==> src/rtl/bless_ni_pkg.sv <==
// Shared field widths, flit layout and injection FSM encoding for the BLESS network interface.
package bless_ni_pkg;

  localparam int PKT_ID_W    = 8;
  localparam int FLIT_ID_W   = 2;
  localparam int TIME_W      = 8;
  localparam int COORD_W     = 2;
  localparam int PAYLOAD_W   = 32;
  localparam int NFLIT       = 4;
  localparam int REASM_SLOTS = 4;

  localparam int FLIT_W = PKT_ID_W + FLIT_ID_W + TIME_W + 2*COORD_W + PAYLOAD_W;

  // Bit positions, MSB to LSB: {PktId, FlitId, Time, Xdst, Ydst, payload}
  localparam int PAY_LSB  = 0;
  localparam int Y_LSB    = PAYLOAD_W;
  localparam int X_LSB    = Y_LSB + COORD_W;
  localparam int TIME_LSB = X_LSB + COORD_W;
  localparam int FID_LSB  = TIME_LSB + TIME_W;
  localparam int PID_LSB  = FID_LSB + FLIT_ID_W;

  typedef struct packed {
    logic [PKT_ID_W-1:0]  pkt_id;
    logic [FLIT_ID_W-1:0] flit_id;
    logic [TIME_W-1:0]    tstamp;
    logic [COORD_W-1:0]   x_dst;
    logic [COORD_W-1:0]   y_dst;
    logic [PAYLOAD_W-1:0] payload;
  } flit_t;

  typedef enum logic {
    ST_IDLE = 1'b0,
    ST_SEND = 1'b1
  } inj_state_t;

endpackage

==> src/rtl/bless_ni_reasm.sv <==
// Reassembly slot table: matches flits to packets by PktId, allocates slots, presents completed packets.
// Slot timestamps are built only with BLESS_NI_LATENCY_EN.
module bless_ni_reasm #(
`ifdef BLESS_NI_LATENCY_EN
  parameter int TIME_W      = 8,
`endif
  parameter int PKT_ID_W    = 8,
  parameter int FLIT_ID_W   = 2,
  parameter int PAYLOAD_W   = 32,
  parameter int NFLIT       = 4,
  parameter int REASM_SLOTS = 4
) (
`ifdef BLESS_NI_LATENCY_EN
  input  logic [TIME_W-1:0]          i_time,
  output logic [TIME_W-1:0]          o_time,
`endif
  input  logic                       clk,
  input  logic                       rst,
  input  logic                       i_vld,
  input  logic [PKT_ID_W-1:0]        i_pid,
  input  logic [FLIT_ID_W-1:0]       i_fid,
  input  logic [PAYLOAD_W-1:0]       i_pay,
  input  logic                       i_out_ready,
  output logic                       o_out_valid,
  output logic [PKT_ID_W-1:0]        o_out_id,
  output logic [NFLIT*PAYLOAD_W-1:0] o_out_data,
  output logic                       o_drop
);

  localparam int SW = (REASM_SLOTS > 1) ? $clog2(REASM_SLOTS) : 1;

  logic [REASM_SLOTS-1:0]     r_busy;
  logic [PKT_ID_W-1:0]        r_id   [REASM_SLOTS];
  logic [NFLIT-1:0]           r_mask [REASM_SLOTS];
  logic [NFLIT*PAYLOAD_W-1:0] r_data [REASM_SLOTS];
  logic                       r_ov;
  logic [SW-1:0]              r_osel;
  logic [PKT_ID_W-1:0]        r_oid;
  logic [NFLIT*PAYLOAD_W-1:0] r_odata;

  logic          w_hit, w_free, w_cpl;
  logic [SW-1:0] w_hit_idx, w_free_idx, w_cpl_idx, w_wslot;
  logic          w_wr, w_write, w_hs;
  logic [NFLIT-1:0] w_onehot;

  // Descending scan so the lowest matching index is the one that sticks
  always_comb begin
    w_hit      = 1'b0;
    w_hit_idx  = '0;
    w_free     = 1'b0;
    w_free_idx = '0;
    w_cpl      = 1'b0;
    w_cpl_idx  = '0;
    for (int s = REASM_SLOTS-1; s >= 0; s--) begin
      if (r_busy[s] && (r_id[s] == i_pid)) begin
        w_hit     = 1'b1;
        w_hit_idx = SW'(s);
      end
      if (!r_busy[s]) begin
        w_free     = 1'b1;
        w_free_idx = SW'(s);
      end
      if (r_busy[s] && (&r_mask[s])) begin
        w_cpl     = 1'b1;
        w_cpl_idx = SW'(s);
      end
    end
  end

  assign w_wr     = i_vld && (int'(i_fid) < NFLIT);
  assign w_write  = w_wr && (w_hit || w_free);
  assign w_wslot  = w_hit ? w_hit_idx : w_free_idx;
  assign w_onehot = NFLIT'(1) << i_fid;
  assign w_hs     = r_ov && i_out_ready;
  assign o_drop   = w_wr && !w_hit && !w_free;

  // A slot freed on the handshake still reads busy this cycle, so it is not reallocated until the next one
  always_ff @(posedge clk or posedge rst) begin
    if (rst) begin
      r_busy  <= '0;
      r_ov    <= 1'b0;
      r_osel  <= '0;
      r_oid   <= '0;
      r_odata <= '0;
      for (int s = 0; s < REASM_SLOTS; s++) begin
        r_id[s]   <= '0;
        r_mask[s] <= '0;
      end
    end else begin
      if (w_write) begin
        r_busy[w_wslot] <= 1'b1;
        r_id[w_wslot]   <= i_pid;
        r_mask[w_wslot] <= (w_hit ? r_mask[w_wslot] : '0) | w_onehot;
      end
      if (w_hs) begin
        r_busy[r_osel] <= 1'b0;
        r_mask[r_osel] <= '0;
        r_ov           <= 1'b0;
      end else if (!r_ov && w_cpl) begin
        r_ov    <= 1'b1;
        r_osel  <= w_cpl_idx;
        r_oid   <= r_id[w_cpl_idx];
        r_odata <= r_data[w_cpl_idx];
      end
    end
  end

  always_ff @(posedge clk) begin
    if (w_write) begin
      r_data[w_wslot][int'(i_fid)*PAYLOAD_W +: PAYLOAD_W] <= i_pay;
    end
  end

`ifdef BLESS_NI_LATENCY_EN
  logic [TIME_W-1:0] r_time [REASM_SLOTS];
  logic [TIME_W-1:0] r_otime;

  always_ff @(posedge clk) begin
    if (w_write && !w_hit) begin
      r_time[w_wslot] <= i_time;
    end
  end

  always_ff @(posedge clk or posedge rst) begin
    if (rst) begin
      r_otime <= '0;
    end else if (!w_hs && !r_ov && w_cpl) begin
      r_otime <= r_time[w_cpl_idx];
    end
  end

  assign o_time = r_otime;
`endif

  assign o_out_valid = r_ov;
  assign o_out_id    = r_oid;
  assign o_out_data  = r_odata;

endmodule

==> src/rtl/bless_ni.sv <==
// BLESS node network interface: packet-to-flit injection FSM and out-of-order flit reassembly.
// Optional end-to-end latency sampling under BLESS_NI_LATENCY_EN.
module bless_ni #(
  parameter int PKT_ID_W    = 8,
  parameter int FLIT_ID_W   = 2,
  parameter int TIME_W      = 8,
  parameter int COORD_W     = 2,
  parameter int PAYLOAD_W   = 32,
  parameter int NFLIT       = 4,
  parameter int REASM_SLOTS = 4,
  parameter int MY_X        = 0,
  parameter int MY_Y        = 0,
  localparam int FLIT_W     = PKT_ID_W + FLIT_ID_W + TIME_W + 2*COORD_W + PAYLOAD_W
) (
  input  logic                       clk,
  input  logic                       reset,
  input  logic                       pkt_in_valid,
  output logic                       pkt_in_ready,
  input  logic [COORD_W-1:0]         pkt_in_dst_x,
  input  logic [COORD_W-1:0]         pkt_in_dst_y,
  input  logic [NFLIT*PAYLOAD_W-1:0] pkt_in_data,
  input  logic                       inj_ok,
  output logic [FLIT_W-1:0]          flit_out,
  input  logic [FLIT_W-1:0]          flit_in,
  output logic                       pkt_out_valid,
  input  logic                       pkt_out_ready,
  output logic [PKT_ID_W-1:0]        pkt_out_id,
  output logic [NFLIT*PAYLOAD_W-1:0] pkt_out_data,
  output logic                       err_overflow,
  output logic                       err_misroute,
  output logic                       lat_valid,
  output logic [TIME_W-1:0]          lat_value
);
  import bless_ni_pkg::*;

  localparam int Y_POS  = PAYLOAD_W;
  localparam int X_POS  = Y_POS + COORD_W;
  localparam int T_POS  = X_POS + COORD_W;
  localparam int F_POS  = T_POS + TIME_W;
  localparam int P_POS  = F_POS + FLIT_ID_W;
  localparam logic [FLIT_ID_W-1:0] LAST_IDX = FLIT_ID_W'(NFLIT-1);
  localparam logic [PKT_ID_W-1:0]  ID_MAX   = '1;

  inj_state_t                 r_state;
  logic                       r_in_ready;
  logic [FLIT_ID_W-1:0]       r_idx;
  logic [TIME_W-1:0]          r_cycle;
  logic [PKT_ID_W-1:0]        r_next_id;
  logic [PKT_ID_W-1:0]        r_pid;
  logic [TIME_W-1:0]          r_time;
  logic [COORD_W-1:0]         r_dx, r_dy;
  logic [NFLIT*PAYLOAD_W-1:0] r_data;
  logic [FLIT_W-1:0]          r_flit_out;
  logic [FLIT_W-1:0]          r_flit_in;
  logic                       r_err_mis, r_err_ovf;

  logic                 w_accept;
  logic [PAYLOAD_W-1:0] w_pay;
  logic [FLIT_W-1:0]    w_flit;
  logic                 w_fvld, w_here, w_drop;

  assign w_accept = pkt_in_valid && r_in_ready && (r_state == ST_IDLE);
  assign w_pay    = r_data[int'(r_idx)*PAYLOAD_W +: PAYLOAD_W];
  assign w_flit   = {r_pid, r_idx, r_time, r_dx, r_dy, w_pay};

  always_ff @(posedge clk or posedge reset) begin
    if (reset) r_cycle <= '0;
    else       r_cycle <= r_cycle + 1'b1;
  end

  // Injection FSM; flit_out is zero on every cycle that does not carry a flit
  always_ff @(posedge clk or posedge reset) begin
    if (reset) begin
      r_state    <= ST_IDLE;
      r_in_ready <= 1'b0;
      r_idx      <= '0;
      r_next_id  <= PKT_ID_W'(1);
      r_flit_out <= '0;
    end else begin
      r_flit_out <= '0;
      case (r_state)
        ST_IDLE: begin
          r_in_ready <= 1'b1;
          if (w_accept) begin
            r_state    <= ST_SEND;
            r_in_ready <= 1'b0;
            r_idx      <= '0;
            r_next_id  <= (r_next_id == ID_MAX) ? PKT_ID_W'(1) : r_next_id + 1'b1;
          end
        end
        ST_SEND: begin
          if (inj_ok) begin
            r_flit_out <= w_flit;
            r_idx      <= r_idx + 1'b1;
            if (r_idx == LAST_IDX) begin
              r_state    <= ST_IDLE;
              r_in_ready <= 1'b1;
            end
          end
        end
        default: r_state <= ST_IDLE;
      endcase
    end
  end

  always_ff @(posedge clk) begin
    if (w_accept) begin
      r_pid  <= r_next_id;
      r_time <= r_cycle;
      r_dx   <= pkt_in_dst_x;
      r_dy   <= pkt_in_dst_y;
      r_data <= pkt_in_data;
    end
  end

  // Ejection: one register stage; a nonzero word is a flit
  always_ff @(posedge clk or posedge reset) begin
    if (reset) r_flit_in <= '0;
    else       r_flit_in <= flit_in;
  end

  assign w_fvld = |r_flit_in;
  assign w_here = (r_flit_in[X_POS +: COORD_W] == COORD_W'(MY_X)) &&
                  (r_flit_in[Y_POS +: COORD_W] == COORD_W'(MY_Y));

  always_ff @(posedge clk or posedge reset) begin
    if (reset) begin
      r_err_mis <= 1'b0;
      r_err_ovf <= 1'b0;
    end else begin
      if (w_fvld && !w_here) r_err_mis <= 1'b1;
      if (w_drop)            r_err_ovf <= 1'b1;
    end
  end

`ifdef BLESS_NI_LATENCY_EN
  logic [TIME_W-1:0] w_hs_time;
  logic              r_lat_valid;
  logic [TIME_W-1:0] r_lat_value;
`else
  logic w_unused_time;
  assign w_unused_time = ^r_flit_in[T_POS +: TIME_W];
`endif

  bless_ni_reasm #(
`ifdef BLESS_NI_LATENCY_EN
    .TIME_W      (TIME_W),
`endif
    .PKT_ID_W    (PKT_ID_W),
    .FLIT_ID_W   (FLIT_ID_W),
    .PAYLOAD_W   (PAYLOAD_W),
    .NFLIT       (NFLIT),
    .REASM_SLOTS (REASM_SLOTS)
  ) u_reasm (
`ifdef BLESS_NI_LATENCY_EN
    .i_time      (r_flit_in[T_POS +: TIME_W]),
    .o_time      (w_hs_time),
`endif
    .clk         (clk),
    .rst         (reset),
    .i_vld       (w_fvld && w_here),
    .i_pid       (r_flit_in[P_POS +: PKT_ID_W]),
    .i_fid       (r_flit_in[F_POS +: FLIT_ID_W]),
    .i_pay       (r_flit_in[PAYLOAD_W-1:0]),
    .i_out_ready (pkt_out_ready),
    .o_out_valid (pkt_out_valid),
    .o_out_id    (pkt_out_id),
    .o_out_data  (pkt_out_data),
    .o_drop      (w_drop)
  );

`ifdef BLESS_NI_LATENCY_EN
  // Latency is taken against the counter value at the handshake edge
  always_ff @(posedge clk or posedge reset) begin
    if (reset) begin
      r_lat_valid <= 1'b0;
      r_lat_value <= '0;
    end else begin
      r_lat_valid <= pkt_out_valid && pkt_out_ready;
      if (pkt_out_valid && pkt_out_ready) r_lat_value <= r_cycle - w_hs_time;
    end
  end

  assign lat_valid = r_lat_valid;
  assign lat_value = r_lat_value;
`else
  assign lat_valid = 1'b0;
  assign lat_value = '0;
`endif

  assign pkt_in_ready = r_in_ready;
  assign flit_out     = r_flit_out;
  assign err_overflow = r_err_ovf;
  assign err_misroute = r_err_mis;

endmodule
==> config.mk <==
export PLATFORM = asap7
export DESIGN_NAME = bless_ni
export DESIGN_NICKNAME = d
export VERILOG_FILES = /design/src/rtl/bless_ni_pkg.sv /design/src/rtl/bless_ni_reasm.sv /design/src/rtl/bless_ni.sv
export SDC_FILE = /design/constraint.sdc
export NUM_CORES = 1
export LEC_CHECK = 0
export BUFFER_PORTS_ARGS = -buffer_cell BUFx2_ASAP7_75t_R
export CAP_MARGIN = 30
export CORE_ASPECT_RATIO = 0.7
export CORE_MARGIN = 1
export CORE_UTILIZATION = 30
export CORNER = WC
export DETAILED_ROUTE_END_ITERATION = 10
export SLEW_MARGIN = 20
export SYNTH_ARGS = -nofsm -noshare
export SYNTH_HDL_FRONTEND = slang
export SYNTH_SLANG_ARGS = --single-unit
==> constraint.sdc <==
# times in ps, capacitances in fF
create_clock -name clk -period 4260 [get_ports clk]
set_input_delay 426 -clock clk [delete_from_list [all_inputs] [get_ports clk]]
set_output_delay 426 -clock clk [all_outputs]
set_load 2 [all_outputs]
After elaboration in Yosys (flattened, before gate mapping)
Memories as Yosys holds them, arrays and structs flattened. A register that Yosys moved wholly into a read port is not among the register bits. Cells that the tools add are included.

Memory bits (writable): 512. Bits in read-only memories: 0. Output and inout bits: 203. Bits in latches: 0. Register bits after elaboration: 341. Memories kept: 1. Input port bits: 191.

Eq/ne operators: 9. $add $sub $neg: 4. Divide/modulo/power cells: 0. Shifts and indexed selects: 4. Magnitude comparators: 9. Multiplexer cells: 66. Bitwise gates (word level): 11. $mul: 0. Reductions and logical operators: 39.

Memory list: u_reasm.r_data (words 4, width 128, read ports 1, clocked after Yosys merged registers in 1, wr ports 1, RTL line bless_ni_reasm.sv:35) `logic [NFLIT*PAYLOAD_W-1:0] r_data [REASM_SLOTS];`.

Operator list (number): two-way mux 128 bit (1); variable shift 32 x 33 -> 128 bit, first input constant (1); variable part select 128 x 8 -> 32 bit (1); variable part select 32 x 33 -> 128 bit (1); two-way mux 54 bit (2); OR reduction 54 bit (1); negation 7 -> 33 bit (1); bitwise mux 32 bit (1); == test 8 bit (4); two-way mux 16 bit (2); two-way mux 8 bit (4); two-way mux 2 bit (15); two-way mux 4 bit (7); two-way mux 1 bit (23); logical AND 1 bit (22); adder 8 x 1 -> 8 bit, second input constant (2); AND 16 bit (1); binary-select mux 8 bit (select 2 bit) (1); bitwise mux 16 bit (1); demux 4 bit (select 2 bit) (2); demux 8 bit (select 2 bit) (1); inverter 16 bit (1); AND reduction 4 bit (4); >= comparator 3 bit, second input constant (3); 23 further kinds (40).

Longest topological paths before layout
Gate-level depths: netlist (run 1).

Depth after elaboration: 17. Depth in mapped cells: 13. Mapped depth without buffers: 8.

By module
A second synthesis (run 1) with hierarchy kept.

Cell total of the unflattened synthesis: 4960. Area, all modules: 663.492 µm².

By module, submodules not included: bless_ni_reasm (cells each 3900, area each 506.611 µm², sequential area each 221.703 µm², instances 1); bless_ni (cells each 1060, area each 156.881 µm², sequential area each 92.437 µm², instances 1).

Worst setup path after synthesis (run 1)
OpenSTA, ideal clock, no wires.

Path type: input-to-reg. From: in pkt_in_valid. To: reg r_next_id[7]. Data arrival time: 771.6 ps. Library setup time: 34.2 ps. Required time: 4225.8 ps. Stages: 8. Buffers on the path: 1. Setup slack: 3454.2 ps. Cells stage by stage: INVx1 -> OR3x1 -> BUFx2 -> OR3x1 -> OR3x1 -> OR3x1 -> OR2x2 -> XOR2x2.

Word-level cells in the longest chain between the ends: 3.

RTL lines: start, declared (RTL line bless_ni.sv:17) `input logic pkt_in_valid,`; logical AND 1 bit (2 in series) (RTL line bless_ni.sv:62) `assign w_accept = pkt_in_valid && r_in_ready && (r_state == ST_IDLE);`; AND reduction 2 bit (no source line); end signal, assigned (RTL line bless_ni.sv:88) `r_next_id <= (r_next_id == ID_MAX) ? PKT_ID_W'(1) : r_next_id + 1'b1;`; end, declared (RTL line bless_ni.sv:48) `logic [PKT_ID_W-1:0] r_next_id;`.

No other way between the ends. A chain may end at the register's enable or synchronous reset.

Final worst setup path (run 1)
From: reg r_flit_in[48]. To: mem u_reasm.r_data[2][111] in the netlist's numbering.

Word-level cells in the longest chain between the ends: 10. Elaborated cells on any way between the ends: 23. Those cells by class: eq/ne (4); mux (11); reduce/logical (8).

RTL lines: start, declared (RTL line bless_ni.sv:54) `logic [FLIT_W-1:0] r_flit_in;`; start signal, assigned (RTL line bless_ni.sv:119) `else r_flit_in <= flit_in;`; == test 8 bit (RTL line bless_ni_reasm.sv:55) `if (r_busy[s] && (r_id[s] == i_pid)) begin`; logical AND 1 bit (RTL line bless_ni_reasm.sv:55); two-way mux 1 bit (4 in series) (RTL line bless_ni_reasm.sv:55); logical OR 1 bit (RTL line bless_ni_reasm.sv:71) `assign w_write = w_wr && (w_hit || w_free);`; logical AND 1 bit (RTL line bless_ni_reasm.sv:71); two-way mux 1 bit (RTL line bless_ni_reasm.sv:109) `if (w_write) begin`; two-way mux 128 bit (not written as such) (RTL line bless_ni_reasm.sv:110) `r_data[w_wslot][int'(i_fid)*PAYLOAD_W +: PAYLOAD_W] <= i_pay;`; end, declared (RTL line bless_ni_reasm.sv:35).

Several ways; a longest one is shown, not always the timed one.

==> impl_metrics.json, run 1 <==
{
  "coreArea_sq_mm": 0.00210,
  "post-cts-setup-buffer-count": 0,
  "critical_path_peak_fanout": 22,
  "hold_depth": 1,
  "startpoint": "r_flit_in[48]",
  "yosys-top-cells-count": "DFFHQNx1, AND2x2, AOI21x1",
  "clkLatencyLatePin_ps": 132,
  "r2r_start": "r_flit_in[48]",
  "num_io_pins": 394,
  "netlist_area_sq_um": 633,
  "fmax_ghz": 1.00,
  "hpwlAfterDp_um": 11100,
  "cpPeakStageDelay_ps": 148,
  "p_per_area_mw_per_mm2": 1080,
  "grt_max_degree": 95,
  "rows": 142,
  "grt_pass1_vias": 36334,
  "hold_start": "r_pid[1]",
  "netlist_instances": 4499,
  "wl_m4_um": 1710,
  "io_buffers": 384,
  "crit_path_start_kind": "register",
  "cts_resized": 0,
  "drive_gt1_share_pct": 34.9,
  "crit_top_cell": "BUFx2",
  "final-hold-violation-count": 0,
  "synthToLayoutAreaGrowth_pct": 11.1,
  "dr_total_vias": 41944,
  "diodes": 0,
  "clkSlewWorstSetupHoldPaths_ps": 26,
  "setup_slack_ps": 3264,
  "yosysSeqAreaShare_pct": 49.6,
  "arrival_ps": 1097,
  "drv_slew": 0,
  "setup_viol": 0,
  "drt_iter0_markers": 912,
  "hold_class": "register to register",
  "grt_setup_unrepaired": "no",
  "ant_nets": 0,
  "ys_seq_elements": 981,
  "dieHeight_um": 40.4,
  "htreeDepth": 2,
  "reg2reg_depth": 12,
  "wl_per_cell_um": 2.98,
  "finalNonFillerCells": 5506,
  "gp_congestion": 0.561,
  "peakVddDrop_mv": 0.514,
  "yosysMostFrequentCell": "DFFHQNx1",
  "cts_hold_buf": 0,
  "preCtsSetupSlack_ps": 3269,
  "place_inst": 5386,
  "fill_cells": 9486,
  "endpoint_kind": "register",
  "avgSynthCellArea_sq_um": 0.141,
  "dieArea_sq_mm": 0.00230,
  "die_w_um": 56.9,
  "reg2reg_slack_ps": 3264,
  "ctsLongestPathBuffers": 3,
  "synth_cell_types": 39,
  "cp.required_ps": 4361,
  "cts_tree": "done",
  "crit_chain": "XOR2x2 > OR3x1 > OR4x1 > NAND2x2 > OA31x2 > BUFx2 > AND2x4 > NAND2x1 > BUFx2 > BUFx10 > BUFx6f > AOI21x1",
  "drt-m2-wl_um": 7060,
  "worstReg2RegEnd": "u_reasm.r_data[2][111]",
  "cts_buffers": 53,
  "drc": 0,
  "grt_overflow": 0,
  "synth_top_area_share_pct": 30.4,
  "cap_viol_max_count": 0,
  "synth.area.top_cells": "DFFHQNx1, DFFASRHQNx1, AOI21x1, AND2x2, OA211x2",
  "track_usage_pct": 8.36,
  "nets": 5227,
  "p_leak_nw": 8470,
  "synth_largest_area_cell": "DFFHQNx1",
  "drtPass1Iterations": 6,
  "root_buffer": "BUFx16f",
  "routed_wl_um": 16400,
  "status": "finished clean",
  "relSlewSlack_pct": 21.6,
  "viasPerCell": 7.62,
  "cts.sink_count": 981,
  "crit_type": "register to register",
  "skew_ps": 16.3,
  "hold_ws_ps": 77.2,
  "final.period_utilization_pct": 23.4,
  "fin_setup_tns_ps": 0,
  "initial_utilization_pct": 30.1,
  "ys_async_sr_fraction_pct": 32.7,
  "hold_end": "flit_out[47]",
  "slowest_stage": "DFFASRHQNx1",
  "synth_ff_type": "DFFHQNx1",
  "worst_pin_slew_ps": 251,
  "grt_pass1_wl_um": 23400,
  "yosys_warnings": 1,
  "fin_crit_ps": 996,
  "m3_length_um": 7150
}
## power breakdown
part	internal, mW	total, mW	switching (mW)
registers	0.310	0.353	0.0392
logic	0.111	0.216	0.0997
clock network	0.115	0.193	0.0776
## registers in the layout (all words and copies together), names as in the netlist, 2 cells and up
| signal | cells |
|---|---|
| u_reasm.o_out_data | 128 |
| r_flit_in | 54 |
| r_dy | 2 |
| u_reasm.r_osel | 2 |
| r_time | 8 |
| u_reasm.r_id | 32 |
| r_dx | 2 |
| u_reasm.r_data | 512 |
| flit_out | 54 |
| u_reasm.r_mask | 16 |
| r_next_id | 8 |
| r_data | 128 |
| r_cycle | 8 |
| r_pid | 8 |
| u_reasm.o_out_id | 8 |
| u_reasm.r_busy | 4 |
| r_idx | 2 |
## critical path: cells and delay by family (launching register included)
family | cells | cell delay [ps]
flip-flops | 1 | 148
AND/OR/NAND/NOR | 5 | 331
buffers and inverters | 4 | 283
AO/OA/AOI/OAI | 2 | 113
XOR/XNOR | 1 | 66
## kinds of logic after synthesis
kind of cell	Yosys count	share of synthesized area, %
xor+xnor	39	0.990
flops	981	49.6
other cells	2	0.0138
simple gates	1336	18.8
compound gates	1274	22.4
buf+inv	867	8.25
## final cells by class
type,count,area (sq um),share of cell area (%)
sequential,981,314,44.7
timing repair buffer,510,43.4,6.17
tap,428,12.5,1.77
multi-input combinational,2649,267,37.9
inverter,511,22.4,3.18
clock buffer,79,27.4,3.89
tie,330,14.4,2.05
clock inverter,18,2.30,0.327
## metrics by stage
| stage | util [%] | instance area [sq um] | power [mW] |
|---|---|---|---|
| 2_1_floorplan | - | 648 | 0.528 |
| 3_3_place_gp | 31.7 | 666 | 0.572 |
| 3_5_place_dp | 31.8 | 668 | 0.574 |
| 4_1_cts | 33.2 | 698 | 0.763 |
| 5_1_grt | 33.4 | 703 | 0.786 |
| 6_report | 33.4 | 703 | 0.761 |
## worst max-delay path by stage
stage | to | slack, ps | depth (start not counted)
after floorplan | r_next_id[0] | 1890 | 1
after global placement | r_data[55] | 3277 | 6
after detailed placement | r_data[83] | 3269 | 6
after CTS | u_reasm.r_data[2][113] | 3272 | 12
after global routing | u_reasm.r_data[2][111] | 3237 | 12
final | u_reasm.r_data[2][111] | 3264 | 12
## layout by cell type, fill, tap and decap left out, drive strengths merged
cell type and count:
AO221 2, CKINVDC 3, AO21 158, TIELO 9, BUF 589, NAND2 377, OAI21 26, AND4 13
OA21 205, OA22 4, AND5 5, TIEHI 321, INV 526, AND2 585, OA211 301, NOR3 2
OR5 3, OR2 17, XOR2 27, AND3 35, OA31 1, NOR2 135, DFFASRHQN 321, OR3 158
AOI21 550, AO22 1, DFFHQN 660, OR4 6, AO32 9, XNOR2 12, OAI22 17
## per-layer routing
layer  vias up  global-route usage (%)  share of wire, %
M1       15287                       -                 -
M6           0                  0.0268             0.031
M7           -                       0                 0
M2       23798                    21.9                43
M3        2442                    15.3                44
M5           6                    1.47               2.8
M4         411                    2.51                10
Power figures use the tool's default switching activity.
==> inputs of run 2 (changes only) <==
- ABC_AREA: unset -> 1
- clock period: 4260 -> 830 ps (I/O delays scaled with it)
==> run 2 against run 1 <==
- die area rose by 4.7%
- hold slack got worse by 59 ps
- final area up 8.6%
- sequential power rose to 5.8 times the previous value
- global-route usage down 0.29 points
- worst setup slack lost 3200 ps
- final cell count is 16% higher
- total power rose to 6.0 times the previous value
- register-to-register slack got worse by 3200 ps
- synthesized area is 5.0% higher
- routed wire length increased by 1.7%
- clock power grew to 5.2 times the previous value
==> impl_metrics.json, run 2 <==
{
  "power_frac_clock_pct": 22.0,
  "routed_wl_um": 16700,
  "diodes": 0,
  "grt_overflow": 0,
  "combPwrFrac_pct": 33.9,
  "synth_compound_area_share_pct": 20.8,
  "initial_utilization_pct": 30.2,
  "fin_util_pct": 34.7,
  "synthSimpleGateAreaFrac_pct": 21.4,
  "yosys.area_share.xor_xnor_pct": 1.15,
  "yosysMostFrequentCell": "NAND2x1",
  "pwr-share-seq_pct": 44.1,
  "placed_area_sq_um": 699,
  "sw_frac_of_total_pct": 31.8,
  "final.period_utilization_pct": 95.3,
  "yosys_warnings": 1,
  "setup_slack_ps": 39.3,
  "track_usage_pct": 8.07,
  "synth_cell_types": 38,
  "crit_chain": "INVx2 > NOR2x1 > NOR3x1 > NAND3x1 > NAND2x1 > NOR2x2 > NAND2x2 > NAND2x2 > NAND2x2 > NOR2x2 > BUFx5 > AO21x1 > NAND2x1",
  "finalPower_mw": 4.59,
  "avgSynthCellArea_sq_um": 0.135,
  "fill_cells": 9976,
  "hold_class": "input pin to register",
  "crit_type": "register to register",
  "synth.area.top_cells": "DFFHQNx1, DFFASRHQNx1, NAND2x1, AO21x1, NOR2x1",
  "cap_viol_max_count": 0,
  "die_w_um": 58.3,
  "crit_top_cell": "NAND2x2",
  "drt-m2-wl_um": 6990,
  "synth_comb_area_leader": "simple AND/OR/NAND/NOR gates",
  "drive_gt1_share_pct": 24.2,
  "place_inst": 5841,
  "cts_tree": "done",
  "layout_commonest_cell": "BUFx2",
  "relSlewSlack_pct": 22.3,
  "p_per_area_mw_per_mm2": 6020,
  "cts_buffers": 53,
  "clkSlewWorstSetupHoldPaths_ps": 23,
  "synth_top_area_share_pct": 28.9,
  "dieArea_sq_mm": 0.00241,
  "nets": 6089,
  "synth_largest_area_cell": "DFFHQNx1",
  "critical_path_peak_fanout": 72,
  "dieHeight_um": 41.4,
  "hold_ws_ps": 18.2,
  "ctsLongestPathBuffers": 3,
  "drtPass1Iterations": 6,
  "netlist_instances": 4939,
  "endpoint_kind": "register",
  "ant_nets": 0,
  "final_cell_area_sq_um": 764,
  "hpwlAfterDp_um": 11300,
  "regArea_sq_um": 314,
  "wl_m4_um": 1820,
  "htreeDepth": 2,
  "root_buffer": "BUFx16f",
  "preCtsSetupSlack_ps": 59.8,
  "drt_iter0_markers": 1117,
  "peakVddDrop_mv": 2.53,
  "p_leak_nw": 8300,
  "multi_input_area_sq_um": 288,
  "switchingPower_mw": 1.46,
  "fin_setup_tns_ps": 0,
  "cts_resized": 0,
  "synthToLayoutAreaGrowth_pct": 14.9,
  "m3_length_um": 7460,
  "slowest_stage": "DFFASRHQNx1",
  "grt_pass1_vias": 40669,
  "grt_pass1_wl_um": 24300,
  "netlist_area_sq_um": 665,
  "finalNonFillerCells": 6380,
  "worst_pin_slew_ps": 248,
  "fmax_ghz": 1.26,
  "cp.required_ps": 933,
  "yosysSeqAreaShare_pct": 47.3,
  "internal_power_mw": 3.13,
  "setup_viol": 0,
  "io_buffers": 384,
  "cpPeakStageDelay_ps": 140,
  "grt_setup_unrepaired": "no",
  "grt_max_degree": 113,
  "num_io_pins": 394,
  "gp_congestion": 0.561,
  "highest_layer": "M6",
  "ys_seq_elements": 981,
  "synth_ff_type": "DFFHQNx1",
  "yosys-top-cells-count": "NAND2x1, DFFHQNx1, INVx1",
  "rows": 145,
  "crit_path_start_kind": "register",
  "largest_reg_flops": 512,
  "dr_total_vias": 45879,
  "ys_async_sr_fraction_pct": 32.7,
  "drc": 0,
  "cts.sink_count": 981,
  "viasPerCell": 7.19,
  "fin_crit_ps": 791,
  "synthAdderAreaFrac_pct": 0,
  "clkLatencyLatePin_ps": 137,
  "wl_per_cell_um": 2.61,
  "final-hold-violation-count": 0,
  "drv_slew": 0,
  "arrival_ps": 893,
  "skew_ps": 19.6,
  "coreArea_sq_mm": 0.00220,
  "status": "finished clean",
  "layout_common_cells": "BUFx2, NAND2x1, DFFHQNx1",
  "top_register": "u_reasm.r_data"
}
-- run 2: cell types whose count changed in the layout (fill, tap and decap cells not counted), moves of 29 or more --
cell,before,now
OA21x2,205,10
BUFx6f,12,41
AO21x1,157,544
INVx1,510,580
OA211x2,301,272
OR3x1,157,199
NOR2x1,135,538
AOI21x1,550,193
BUFx2,454,889
OAI21x1,26,284
NAND2x1,369,767
AND2x2,581,14
-- run 2: worst paths after layout --
check                                       from                     to  slack, ps  depth (start not counted)
max                                r_flit_in[48]  u_reasm.r_data[1][72]         39                         13
max in group asynchronous                  reset           r_next_id[0]        570                          5
max reg2reg                        r_flit_in[48]  u_reasm.r_data[1][72]         39                         13
min                                   flit_in[0]           r_flit_in[0]         18                          3
min reg2reg                u_reasm.r_data[0][42]  u_reasm.r_data[0][42]         79                          1
min in group asynchronous                  reset       u_reasm.r_id[10]         28                          4
-- run 2: logic make-up after synthesis --
group / Yosys count
and+or+nand+nor: 1597
AOI/OAI and AO/OA: 1321
buffers and inverters: 991
DFF: 981
xor gates and xnor gates: 47
other: 2
-- run 2: final cells by class --
class                           count  share of cell area [%]
Tap cell                          437                    1.67
Timing Repair Buffer              974                    9.99
Clock inverter                     19                   0.483
Sequential cell                   981                    41.1
Tie cell                          330                    1.89
Inverter                          593                    3.46
Clock buffer                       81                    3.63
Multi-Input combinational cell   2965                    37.7
-- run 2: layer usage --
layer	vias to the layer above	GRT usage, %
M3	2451	15.2
M2	25734	20.5
M5	2	1.13
M4	344	2.63
M1	17348	-
M6	0	0
M7	-	0
-- run 2: power groups by stage --
stage,registers (mW),logic [mW],clock network (mW)
floorplan,2.03,1.25,0
global placement,2.06,1.53,0
detailed placement,2.06,1.54,0
CTS,2.03,1.58,1.02
global route,2.05,1.66,1.05
finish,2.03,1.56,1.01
-- run 2: timing repair --
action | CTS | global route
hold buffers | 433 | 0
hold endpoints to repair | 227 | 0
setup buffers | 0 | 0
-- run 2: worst max-delay path, delay by kind of cell (launching register included) --
family | cells | cell delay [ps]
AOI/OAI and AO/OA | 1 | 67
buffers and inverters | 2 | 145
DFF | 1 | 140
and+or+nand+nor | 10 | 368
==> inputs of run 3 (changes only) <==
- CORE_MARGIN: 1 -> 2
==> run 3 against run 2 <==
- sequential power about the same
- sequential share of layout area is 0.12 points higher
- critical endpoint is now u_reasm.r_data[2][119]
- total power fell by 0.31%
- clock skew is 0.75 ps lower
==> impl_metrics.json, run 3 (synthesized netlist as in run 2, its figures left out) <==
{
  "status": "finished clean",
  "cts_resized": 0,
  "cpPeakStageDelay_ps": 140,
  "pwr-share-seq_pct": 44.3,
  "hold_ws_ps": 23.5,
  "gp_congestion": 0.555,
  "slowest_stage": "DFFASRHQNx1",
  "reg2reg_depth": 13,
  "io_buffers": 384,
  "drive_gt1_share_pct": 24.1,
  "post-cts-setup-buffer-count": 0,
  "num_io_pins": 394,
  "grt_pass1_vias": 40641,
  "relSlewSlack_pct": 24.5,
  "fin_crit_ps": 767,
  "ctsLongestPathBuffers": 3,
  "critical_path_peak_fanout": 28,
  "coreArea_sq_mm": 0.00220,
  "skew_ps": 18.8,
  "dieHeight_um": 43.4,
  "cp.depth": 13,
  "root_buffer": "BUFx16f",
  "preCtsSetupSlack_ps": 82.1,
  "combPwrFrac_pct": 34.2,
  "viasPerCell": 7.21,
  "endpoint_kind": "register",
  "worst_pin_slew_ps": 241,
  "wl_per_cell_um": 2.68,
  "crit_chain": "INVx2 > NOR2x1 > NOR3x1 > NAND3x1 > NAND2x1 > INVx1 > OA21x2 > INVx2 > NOR3x1 > AND2x2 > BUFx6f > NAND2x1 > OAI21x1",
  "final.period_utilization_pct": 92.4,
  "hold_class": "input pin to register",
  "finalNonFillerCells": 6377,
  "cp_top_family": "simple AND/OR/NAND/NOR gates",
  "drtPass1Iterations": 4,
  "cts.sink_count": 981,
  "arrival_ps": 865,
  "highest_layer": "M5",
  "fin_setup_tns_ps": 0,
  "final_cell_area_sq_um": 762,
  "initial_utilization_pct": 30.2,
  "grt_overflow": 0,
  "clkLatencyLatePin_ps": 134,
  "grt_pass1_wl_um": 24800,
  "cts_buffers": 53,
  "fmax_ghz": 1.30,
  "routed_wl_um": 17100,
  "switchingPower_mw": 1.46,
  "layout_commonest_cell": "BUFx2",
  "cp.required_ps": 928,
  "crit_type": "register to register",
  "grt_max_degree": 96,
  "dr_total_vias": 45951,
  "cts_tree": "done",
  "final-hold-violation-count": 0,
  "die_w_um": 60.3,
  "drt-m2-wl_um": 6830,
  "placed_area_sq_um": 700,
  "power_frac_clock_pct": 21.5,
  "internal_power_mw": 3.11,
  "top_register": "u_reasm.r_data",
  "drv_slew": 0,
  "nets": 6088,
  "cts_hold_buf": 429,
  "multi_input_area_sq_um": 288,
  "grt_setup_unrepaired": "no",
  "largest_reg_flops": 512,
  "cp_num_buf_inv": 4,
  "drt_iter0_markers": 1092,
  "p_leak_nw": 8260,
  "dieArea_sq_mm": 0.00261,
  "regArea_sq_um": 314,
  "rows": 145,
  "setup_viol": 0,
  "m3_length_um": 7810,
  "clkSlewWorstSetupHoldPaths_ps": 26,
  "hold_depth": 2,
  "cap_viol_max_count": 0,
  "peakVddDrop_mv": 2.32,
  "fill_cells": 9993,
  "crit_path_start_kind": "register",
  "synthToLayoutAreaGrowth_pct": 14.6,
  "place_inst": 5845,
  "layout_common_cells": "BUFx2, NAND2x1, DFFHQNx1",
  "sw_frac_of_total_pct": 31.9,
  "track_usage_pct": 7.59,
  "diodes": 0,
  "p_per_area_mw_per_mm2": 6010,
  "ant_nets": 0,
  "setup_slack_ps": 62.9,
  "htreeDepth": 2,
  "wl_m4_um": 1830,
  "drc": 0,
  "hpwlAfterDp_um": 11700
}
-- run 3: cell types whose count changed in the layout (fill, tap and decap cells not counted), sizes merged --
cell     previous run  this run
CKINVDC             7         3
INV               605       610
BUF              1055      1051
-- run 3: final timing paths --
kind	endpoint	slack, ps	from
setup / recovery	u_reasm.r_data[2][119]	63	r_flit_in[48]
hold / removal	flit_out[40]	23	inj_ok
setup reg to reg	u_reasm.r_data[2][119]	63	r_flit_in[48]
hold reg to reg	u_reasm.r_data[2][28]	79	u_reasm.r_data[2][28]
max in group asynchronous	r_cycle[0]	549	reset
min in group asynchronous	flit_out[23]	24	reset
-- run 3: cell type report --
type                            count  area share, %
Sequential cell                   981           41.2
Multi-Input combinational cell   2965           37.9
Timing Repair Buffer              973           9.97
Clock buffer                       78           3.55
Inverter                          593           3.47
Tie cell                          330           1.90
Tap cell                          437           1.67
Clock inverter                     20          0.341
-- run 3: power by group through the flow --
| stage | clock network [mW] | logic (mW) | registers (mW) |
|---|---|---|---|
| final | 0.987 | 1.57 | 2.03 |
| after global routing | 1.03 | 1.67 | 2.05 |
| after CTS | 0.995 | 1.58 | 2.03 |
| after detailed placement | 0 | 1.55 | 2.06 |
| after global placement | 0 | 1.54 | 2.06 |
| after floorplan | 0 | 1.25 | 2.03 |
-- run 3: layer usage --
metal	vias to the layer above	GRT usage [%]
M7	-	0
M6	0	0
M5	0	1.63
M4	431	2.72
M3	2387	14.6
M2	25785	18.2
M1	17348	-
-- run 3: worst register-to-register path: stages, from the launching register on --
cell and delay [ps]:
DFFASRHQNx1 140, INVx2 49, NOR2x1 28, NOR3x1 29, NAND3x1 39, NAND2x1 33, INVx1 19, OA21x2 64
INVx2 52, NOR3x1 53, AND2x2 87, BUFx6f 68, NAND2x1 57, OAI21x1 17
-- run 3: through the flow --
| step | util, % | total power, mW |
|---|---|---|
| 2_1_floorplan | - | 3.28 |
| 6_report | 34.6 | 4.58 |
| 5_1_grt | 34.6 | 4.75 |
| 4_1_cts | 34.6 | 4.61 |
| 3_3_place_gp | 31.8 | 3.60 |
| 3_5_place_dp | 31.8 | 3.61 |
